==> src/rtl/serial_adder.sv <==
// Bit-serial ripple adder: one full-add per clock, LSB first, WIDTH+2 cycles per operation.
// Optional overflow flag output enabled by defining SERIAL_ADDER_OVF_EN.
module serial_adder #(
  parameter int WIDTH = 8
) (
  input  logic             clk,
  input  logic             rst_n,
  input  logic             start,
  input  logic [WIDTH-1:0] a,
  input  logic [WIDTH-1:0] b,
  input  logic             cin,
  output logic             busy,
  output logic             done,
  output logic [WIDTH-1:0] sum,
  output logic             cout
`ifdef SERIAL_ADDER_OVF_EN
  ,
  output logic             ovf
`endif
);

  localparam int CW = (WIDTH > 2) ? $clog2(WIDTH) : 1;

  localparam logic [1:0] IDLE = 2'd0;
  localparam logic [1:0] RUN  = 2'd1;
  localparam logic [1:0] DONE = 2'd2;

  logic [1:0]       state;
  logic [WIDTH-1:0] sh_a;
  logic [WIDTH-1:0] sh_b;
  logic             carry;
  logic [CW-1:0]    cnt;

  logic             s_bit;
  logic             c_next;
  logic             last_bit;

  // NOTE: every always_comb output gets a value on every path, so no latch is inferred.
  always_comb begin
    s_bit    = sh_a[0] ^ sh_b[0] ^ carry;
    c_next   = (sh_a[0] & sh_b[0]) | (sh_a[0] & carry) | (sh_b[0] & carry);
    last_bit = (cnt == CW'(WIDTH - 1));
  end

  assign busy = (state == RUN);
  assign done = (state == DONE);

  // NOTE: state is updated with non-blocking assignments so all registers see pre-edge values.
  always_ff @(posedge clk or negedge rst_n) begin
    if (!rst_n) begin
      state <= IDLE;
      sh_a  <= '0;
      sh_b  <= '0;
      carry <= 1'b0;
      cnt   <= '0;
      sum   <= '0;
      cout  <= 1'b0;
`ifdef SERIAL_ADDER_OVF_EN
      ovf   <= 1'b0;
`endif
    end else begin
      case (state)
        IDLE: begin
          if (start) begin
            sh_a  <= a;
            sh_b  <= b;
            carry <= cin;
            cnt   <= '0;
            state <= RUN;
          end
        end
        RUN: begin
          sum   <= {s_bit, sum[WIDTH-1:1]};
          sh_a  <= sh_a >> 1;
          sh_b  <= sh_b >> 1;
          carry <= c_next;
          cnt   <= cnt + CW'(1);
          if (last_bit) begin
            state <= DONE;
            cout  <= c_next;
`ifdef SERIAL_ADDER_OVF_EN
            // carry holds the carry into the MSB while the MSB is being added
            ovf   <= carry ^ c_next;
`endif
          end
        end
        DONE:    state <= IDLE;
        default: state <= IDLE;
      endcase
    end
  end

endmodule

==> config.mk <==
export PLATFORM = asap7
export DESIGN_NAME = serial_adder
export DESIGN_NICKNAME = d
export VERILOG_FILES = /design/src/rtl/serial_adder.sv
export SDC_FILE = /design/constraint.sdc
export NUM_CORES = 1
export LEC_CHECK = 0
export BUFFER_PORTS_ARGS = -buffer_cell BUFx2_ASAP7_75t_R
export CORE_MARGIN = 0.75
export CORE_UTILIZATION = 50
export CORNER = TC
export CTS_BUF_LIST = BUFx8_ASAP7_75t_R
export DETAILED_ROUTE_END_ITERATION = 6
export PLACE_DENSITY = 0.82
export SLEW_MARGIN = 20
export SYNTH_ARGS = -nofsm -noshare
export SYNTH_HDL_FRONTEND = slang
export SYNTH_SLANG_ARGS = --single-unit
==> constraint.sdc <==
# times in ps, capacitances in fF
create_clock -name clk -period 240 [get_ports clk]
set_input_delay 48 -clock clk [delete_from_list [all_inputs] [get_ports clk]]
set_output_delay 48 -clock clk [all_outputs]
set_load 0.5 [all_outputs]
==> run metrics, run 1 <==
slew of the pin with the lowest slew margin ~140 ps; DRC Markers 0; vias in the first global route around 1700; Layout Skew around 1.8 ps; critical-path cell list BUFx6f, AND2x4, BUFx3; RSZ-0062 raised after global routing false; final setup vio count 0; Reg2Reg Launch Point state[0]$_DFFE_PN0P_; DIE AREA 69.54 um2; Core Area ~46 um2; die height ~8.3 um; GRT busiest layer M2; critical path startpoint category flip-flop; port bufs 30; Period minus WS final about 230 ps; Core Util, Final roughly two thirds; total gr overflow 0; global-route M3 utilization 17.00%; routed via count approximately 1800; Non-Filler Instances ~290; Synth cell types 21; Mapped Area between 20 and 25 um2; Avg Cell Area, Syn 0.1453 um2; cells after synthesis about 160; Final nets between 200 and 300; critical path's slowest cell DFFASRHQNx1; crit path from state[0]$_DFFE_PN0P_; DP Wirelength about 280 um; sequential share of the synthesized area 50.25%; Yosys reg bits 31; hold-fix buffer count after cts 0; M2 Use GR between 10% and 20%; CP required roughly 190 ps; Inserted Diodes 0; Starting Density roughly 51%; ys async rst share 100.0%; grt M4 use about 3.2%; Max-slew headroom between 50% and 60%; design area 30.36 um2; top_reg_cell synth DFFASRHQNx1; CP max FO 3; Reg2Reg Depth 5; # IOs 31; most frequent cells after synthesis DFFASRHQNx1, INVx1, OR3x1; top-count cell post-synth DFFASRHQNx1; Num CTS Buffers 5; Clock Sinks 31; reg2reg setup slack ~6.5 ps; P&R area growth vs syn 29.80%; f_max about 4.3 GHz; Die X 8.339 um; largest net degree at the start of global routing 32; pins over their slew limit 0; placed cells around 270; Synth top area share about half; leading area contributor after synthesis DFFASRHQNx1; routability cong. roughly 0.5; GRT Util Overall 8.371%; Worst Hold Class in -> async; Clock Tree Root BUFx8; PwrDens between 30000 and 40000 nW/um2; DRT antenna net count 0; fraction of layout cells with a size suffix above 1 38.14%; CP Class reg -> out; Worst-path clk slew 13 ps; TritonCTS clock tree done; top post-synthesis cells by area DFFASRHQNx1, OR3x1, AOI21x1, OA211x2, OA21x2; wirelength, routed approximately 440 um; H-tree depth 2; Peak VDD IR around 7.5 mV; mean number of vias per cell 6.168; CTS Buffer Depth 2; Final Hold Fails 0; Crit. End Element output pin; Wirelength per Cell between 1.5 and 2 um; Max Cap Viol 0; drt first pass iters 3; FF-to-FF End cout$_DFFE_PN0P_; row count 25; Leak 20.79 nW; Starting DRT DRC Count 14; Worst-Skew Late Latency 46 ps; Final Total Pwr around 1000 uW; Yosys warnings 1; Critical Path AT ~190 ps; status finished clean; first-pass GRT wire length a little over 700 um; delay of the slowest critical-path stage between 70 and 80 ps; final cycle utilization of the critical path between 90% and 100%; area post-placement 27.94 um2
[stage by stage]
stage	setup TNS, ps	hold slack, ps	setup slack, ps
floorplan	0	26.84	7.458
global placement	0	57.06	5.771
detailed placement	0	57.76	3.810
CTS	-1.139	25.18	-1.139
global route	0	27.12	0.9256
finish	0	23.78	5.074
[power by group]
group	leakage, nW	switching [mW]	internal (mW)	total [mW]
Combinational	13.5	0.243	0.279	0.522
Sequential	5.55	0.0501	0.266	0.316
Clock	1.70	0.0538	0.0991	0.153
[state kept, by name, indices dropped and copies added, names as in the netlist]
name and flops:
cnt 3, sum 8, sh_b 8, sh_a 8
carry 1, cout 1, state 2
[critical path: cells and delay by family, from the launching register on]
kind / cells / cell delay, ps
simple gates: 1 / 17
flops: 1 / 78
buf+inv: 2 / 45
[worst max-delay path by stage]
stage / endpoint
3_3_place_gp: sh_a[4]$_DFFE_PN0P_
3_5_place_dp: sh_a[2]$_DFFE_PN0P_
5_1_grt: done
4_1_cts: busy
6_report: done
2_1_floorplan: sh_a[6]$_DFFE_PN0P_
[cells by family (layout without fill, tap and decap cells)]
| logic type | count (synthesis) | after routing | share of synthesized area [%] |
|---|---|---|---|
| compound gates | 52 | 52 | 24.50 |
| buf+inv | 41 | 86 | 10.79 |
| simple gates | 35 | 35 | 13.40 |
| flops | 31 | 31 | 50.25 |
| fa+ha+maj | 1 | 1 | 0.8728 |
| other cells | 1 | 31 | 0.1870 |
[area by class of cell]
cell class                      instances  area (um2)
Clock buffer                            7       1.225
Timing Repair Buffer                   44       3.660
Fill cell                             238       15.57
Tap cell                               50       1.458
Clock inverter                          1     0.04374
Multi-Input combinational cell         88       9.127
Inverter                               32       1.575
Tie cell                               31       1.356
Timing Repair inverter                  2      0.1604
Sequential cell                        31       11.75
[placed cells by master, fill, tap and decap left out, types with 7 or more instances in the layout]
| cell type | netlist | layout |
|---|---|---|
| AOI21x1 | 15 | 15 |
| BUFx2 | 2 | 29 |
| BUFx3 | 3 | 11 |
| BUFx8 | 0 | 7 |
| DFFASRHQNx1 | 31 | 31 |
| INVx1 | 29 | 30 |
| OA211x2 | 15 | 15 |
| OA21x2 | 15 | 15 |
| OR3x1 | 22 | 22 |
| TIEHIx1 | 1 | 31 |
[routing by layer]
metal | up-vias | part of all wire, % | wire [um]
M6 | 0 | 0 | 0
M1 | 648 | - | -
M4 | 23 | 8.9 | 39
M3 | 97 | 51 | 225
M7 | - | 0 | 0
M5 | 0 | 4.1 | 18
M2 | 996 | 35 | 155
[repair_timing]
item | in CTS | in global routing
pin swaps | 2 | 0
gates resized for setup | 6 | 4
setup endpoints to repair | 2 | 4
setup buffers | 4 | 3
cloned | 2 | 1
hold endpoints to repair | 0 | 0
Power figures use the tool's default switching activity.
==> inputs of run 2 (changes only) <==
CORE_ASPECT_RATIO = 1.25   (was default)
==> run 2 against run 1 <==
Compared with the run above: sequential power about the same; via count decreased by 2.8%; final cell count increased by 2.1%; sequential share of layout area decreased by 0.11 points; wire length unchanged; fmax decreased by 1.3%; die area increased by 0.18%; utilization decreased by 0.10 points; first-iteration DRC count increased by 57%; global-route usage decreased by 0.10 points; critical path type unchanged; largest cell class unchanged.
==> run metrics, run 2 (synthesis results as in run 1) <==
vias in the first global route about 1600; Inserted Diodes 0; FF-to-FF End cout$_DFFE_PN0P_; Core Area between 40 and 50 um2; Total Neg Setup Slack 0 ps; Critical Path AT between 150 and 200 ps; M4 Wirelength 37 um; most frequent cells in the layout DFFASRHQNx1, TIEHIx1, INVx1, BUFx2, OR3x1; Starting Density 50.69%; reg2reg setup slack 4 ps; slew of the pin with the lowest slew margin approximately 140 ps; critical path's most frequent cell BUFx6f; delay of the slowest critical-path stage ~79 ps; Crit. End Element output pin; GRT Util Overall 8.270%; mean number of vias per cell between 5 and 6; drt first pass iters 3; Starting DRT DRC Count 22; fraction of layout cells with a size suffix above 1 38.56%; final cycle utilization of the critical path between 90% and 100%; Fillers ~260; RSZ-0062 raised after global routing true; M2 Wirelength 152 um; Max-slew headroom between 50% and 60%; P&R area growth vs syn 30.18%; CTS Buffer Depth 2; Die X 7.617 um; f_max 4.200 GHz; Final Hold Fails 0; pins over their slew limit 0; WHS 20.27 ps; design area 30.44 um2; die height 9.146 um; Worst-path clk slew between 10 and 15 ps; hold-fix buffer count after cts 0; first-pass GRT wire length 717 um; H-tree depth 2; Period minus WS final about 240 ps; Worst-Skew Late Latency approximately 47 ps; critical path startpoint category flip-flop; critical-path cell list BUFx6f, AND2x4, BUFx6f; wire length on M3 234 um; Largest regs sh_a: 8 flops, sh_b: 8 flops, sum: 8 flops; status finished clean; Critical path buffers and inverters 2; TritonCTS clock tree done; port bufs 30; Layout Skew 1.691 ps; final setup vio count 0; CP Class reg -> out; DRT antenna net count 0; Core Util, Final 65.99%; Final nets ~260; CP required 192 ps; Clock Tree Root BUFx8; Reg2Reg Launch Point state[0]$_DFFE_PN0P_; area post-placement roughly 28 um2; DRC Markers 0; DP Wirelength about 290 um; Reg2Reg Depth 5; Max Cap Viol 0; Leak between 20 and 25 nW; total gr overflow 0; # IOs 31; Clock Sinks 31; Peak VDD IR between 6 and 7 mV; DIE AREA 69.67 um2; Wirelength per Cell between 1.5 and 2 um; Worst Hold Class in -> async; routability cong. around 0.48; CP max FO 3; Crit path max-delay family flip-flops; wirelength, routed between 400 and 500 um; row count 28; routed via count 1714; Final Total Pwr approximately 980 uW; critical path's slowest cell DFFASRHQNx1; Num CTS Buffers 5; largest net degree at the start of global routing 32; PwrDens around 32000 nW/um2
run 2: layout make-up:
cell class	count	area, um2	area share, %
clock inverter	2	0.1312	0.4310
multi-input combinational	88	9.127	29.98
timing repair buffer	44	3.718	12.21
timing repair inverter	2	0.1166	0.3831
sequential	31	11.75	38.60
inverter	32	1.560	5.125
tap	56	1.633	5.364
tie	31	1.356	4.454
clock buffer	6	1.050	3.448
run 2: worst max-delay path by stage:
stage / startpoint / to / slack (ps) / cells past startpoint
2_1_floorplan: state[1]$_DFFE_PN0P_ / sh_a[6]$_DFFE_PN0P_ / 7 / 5
3_3_place_gp: state[1]$_DFFE_PN0P_ / sh_b[6]$_DFFE_PN0P_ / 9 / 4
3_5_place_dp: state[1]$_DFFE_PN0P_ / sh_a[3]$_DFFE_PN0P_ / 5 / 4
4_1_cts: state[0]$_DFFE_PN0P_ / busy / -2 / 4
5_1_grt: state[0]$_DFFE_PN0P_ / done / -1 / 3
6_report: state[0]$_DFFE_PN0P_ / done / 2 / 3
run 2: worst reg2reg max path, stage by stage, from the launching register on:
cell and delay (ps):
DFFASRHQNx1 79, BUFx6f 30, BUFx6f 22, OR4x1 42, NOR2x1 22, OA21x2 26
run 2: stage by stage:
stage / cells / setup slack [ps]
2_1_floorplan: 191 / 7.458
3_3_place_gp: 273 / 8.556
3_5_place_dp: 273 / 5.475
4_1_cts: 289 / -2.228
5_1_grt: 292 / -1.102
6_report: 292 / 1.883
run 2: repair_timing:
action | 4_1_cts | 5_1_grt
resized for setup | 3 | 4
gates cloned | 3 | 0
endpoints found under the setup margin | 2 | 2
hold endpoints to repair | 0 | 0
pin swaps | 1 | 0
setup buffers | 5 | 3
run 2: power by group:
| group | internal, mW | switching, mW |
|---|---|---|
| combinational | 0.280 | 0.242 |
| sequential | 0.266 | 0.0507 |
| clock | 0.0872 | 0.0569 |
| total | 0.633 | 0.349 |
run 2: routing by layer:
metal	vias up	share of wire, %	global-route usage (%)
M6	0	0	0
M4	23	8.4	3.012
M7	-	0	0
M1	648	-	-
M3	102	53	17.35
M5	0	3.4	3.100
M2	941	35	16.89
==> inputs of run 3 (changes only) <==
CORE_UTILIZATION = 35   (was 50)
PLACE_DENSITY = 0.64   (was 0.82)
==> run 3 against run 2 <==
Compared with the run above: die area is 35% higher; count of clock-buffer cells in the layout increased by 1; wire length up 2.7%; final cell count rose by 4.1%; highest routed layer unchanged.
==> run metrics, run 3 (synthesis results as in run 1) <==
status finished clean; DRC Markers 0; CP required approximately 270 ps; Core Area between 60 and 70 um2; Worst-Skew Late Latency about 46 ps; Clock Tree Root BUFx8; CP Class reg -> reg; port bufs 30; Worst-path clk slew ~14 ps; GRT Util Overall approximately 6.3%; final setup vio count 0; Worst Hold Class in -> async; Critical Path AT 265 ps; hold-fix buffer count after cts 0; Crit. End Element flip-flop; H-tree depth 2; RSZ-0062 raised after global routing true; CTS Buffer Depth 2; Starting DRT DRC Count 25; final cycle utilization of the critical path between 90% and 100%; Clock Sinks 31; delay of the slowest critical-path stage around 77 ps; Period minus WS final between 200 and 250 ps; DRT antenna net count 0; DIE AREA approximately 94 um2; routed via count 1702; Die X approximately 9 um; critical-path cell list BUFx6f, BUFx6f, OR4x1, NOR2x1, OA21x2; Pint approximately 640 uW; vias in the first global route between 1500 and 2000; Final Total Pwr 988.1 uW; Flop pwr share a little under a third; M4 Wirelength 39 um; fraction of layout cells with a size suffix above 1 between 30 and 40%; critical path startpoint category flip-flop; total gr overflow 0; mean number of vias per cell around 5.6; Critical path buffers and inverters 2; Final nets 258; Max Cap Viol 0; Core Util, Final 47.61%; PwrDens 31950 nW/um2; P&R area growth vs syn 32.23%; final setup margin between 3 and 4 ps; Crit path max-delay family flip-flops; CP max FO 12; design area roughly 30 um2; wirelength, routed ~450 um; row count 33; clock network fraction of design power 15.3%; Total Neg Setup Slack 0 ps; critical path's slowest cell DFFASRHQNx1; switching share of power between 30% and 40%; Num CTS Buffers 5; most frequent cells in the layout DFFASRHQNx1, TIEHIx1, BUFx2; Logic pwr share between 50% and 60%; f_max 4.237 GHz; Peak VDD IR about 6.2 mV; # IOs 31; Largest regs sh_a: 8 flops, sh_b: 8 flops, sum: 8 flops; Leak 20.97 nW; routability cong. about 0.51; dpl ws about 21 ps; Starting Density a little over a third; TritonCTS clock tree done; DP Wirelength 301.6 um; Max-slew headroom between 50% and 60%; largest net degree at the start of global routing 32; critical path's most frequent cell BUFx6f; first-pass GRT wire length 731 um; pins over their slew limit 0; Layout Skew 1.898 ps; wire length on M3 about 230 um; die height 10.64 um; NetSw 344.1 uW; Inserted Diodes 0; M2 Wirelength 166 um; Final Hold Fails 0; area post-placement 28.72 um2; slew of the pin with the lowest slew margin roughly 140 ps; drt first pass iters 3; Wirelength per Cell 1.484 um
-- run 3: cell types whose count changed in the layout (fill, tap and decap cells not counted) --
cell and change:
BUFx2 +2, BUFx3 +2, BUFx6f -2, INVx2 -2
BUFx8 +1, INVx1 +1, INVx3 -1, INVx4 +1
INVx5 -1, INVx8 +1
-- run 3: layer usage --
layer  part of all wire, %  up-vias  global-route usage, %
M6                       0        0                      0
M1                       -      652                      -
M2                      37      943                  13.13
M7                       0        -                      0
M5                     3.1        0                  2.213
M4                     8.6       18                  2.465
M3                      51       89                  12.91
-- run 3: final timing paths --
kind | start | to | slack, ps | cells past startpoint
min | rst_n | sum[5]$_DFFE_PN0P_ | 24 | 1
min in group clk | a[0] | sh_a[0]$_DFFE_PN0P_ | 41 | 4
max | state[0]$_DFFE_PN0P_ | cout$_DFFE_PN0P_ | 4 | 5
max reg2reg | state[0]$_DFFE_PN0P_ | cout$_DFFE_PN0P_ | 4 | 5
max in group asynchronous | rst_n | sh_b[5]$_DFFE_PN0P_ | 187 | 1
min reg2reg | sh_a[1]$_DFFE_PN0P_ | sh_a[1]$_DFFE_PN0P_ | 57 | 1
-- run 3: area by class of cell --
class                      count  area (um2)
multi-input combinational     88       9.127
clock inverter                 1     0.04374
tap                           66       1.925
fill                         381       34.03
clock buffer                   7       1.225
timing repair buffer          46       3.747
sequential                    31       11.75
timing repair inverter         2      0.1458
tie                           31       1.356
inverter                      32       1.604
-- run 3: power by group through the flow --
stage | sequential, mW | combinational (mW) | clock [mW]
detailed placement | 0.318 | 0.491 | 0
global route | 0.319 | 0.550 | 0.158
global placement | 0.316 | 0.487 | 0
floorplan | 0.316 | 0.420 | 0
CTS | 0.315 | 0.517 | 0.154
finish | 0.314 | 0.523 | 0.152
-- run 3: per-stage QoR --
step,instances,hold WS (ps)
after floorplan,191,26.84
after detailed placement,287,57.60
final,304,24.02
after global placement,287,56.93
after global routing,304,27.23
after CTS,302,25.47
-- run 3: timing repair --
| action | 4_1_cts | 5_1_grt |
|---|---|---|
| endpoints found under the setup margin | 2 | 3 |
| gates cloned | 2 | 1 |
| gates resized for setup | 4 | 4 |
| pin swaps | 1 | 2 |
| setup buffers | 5 | 1 |
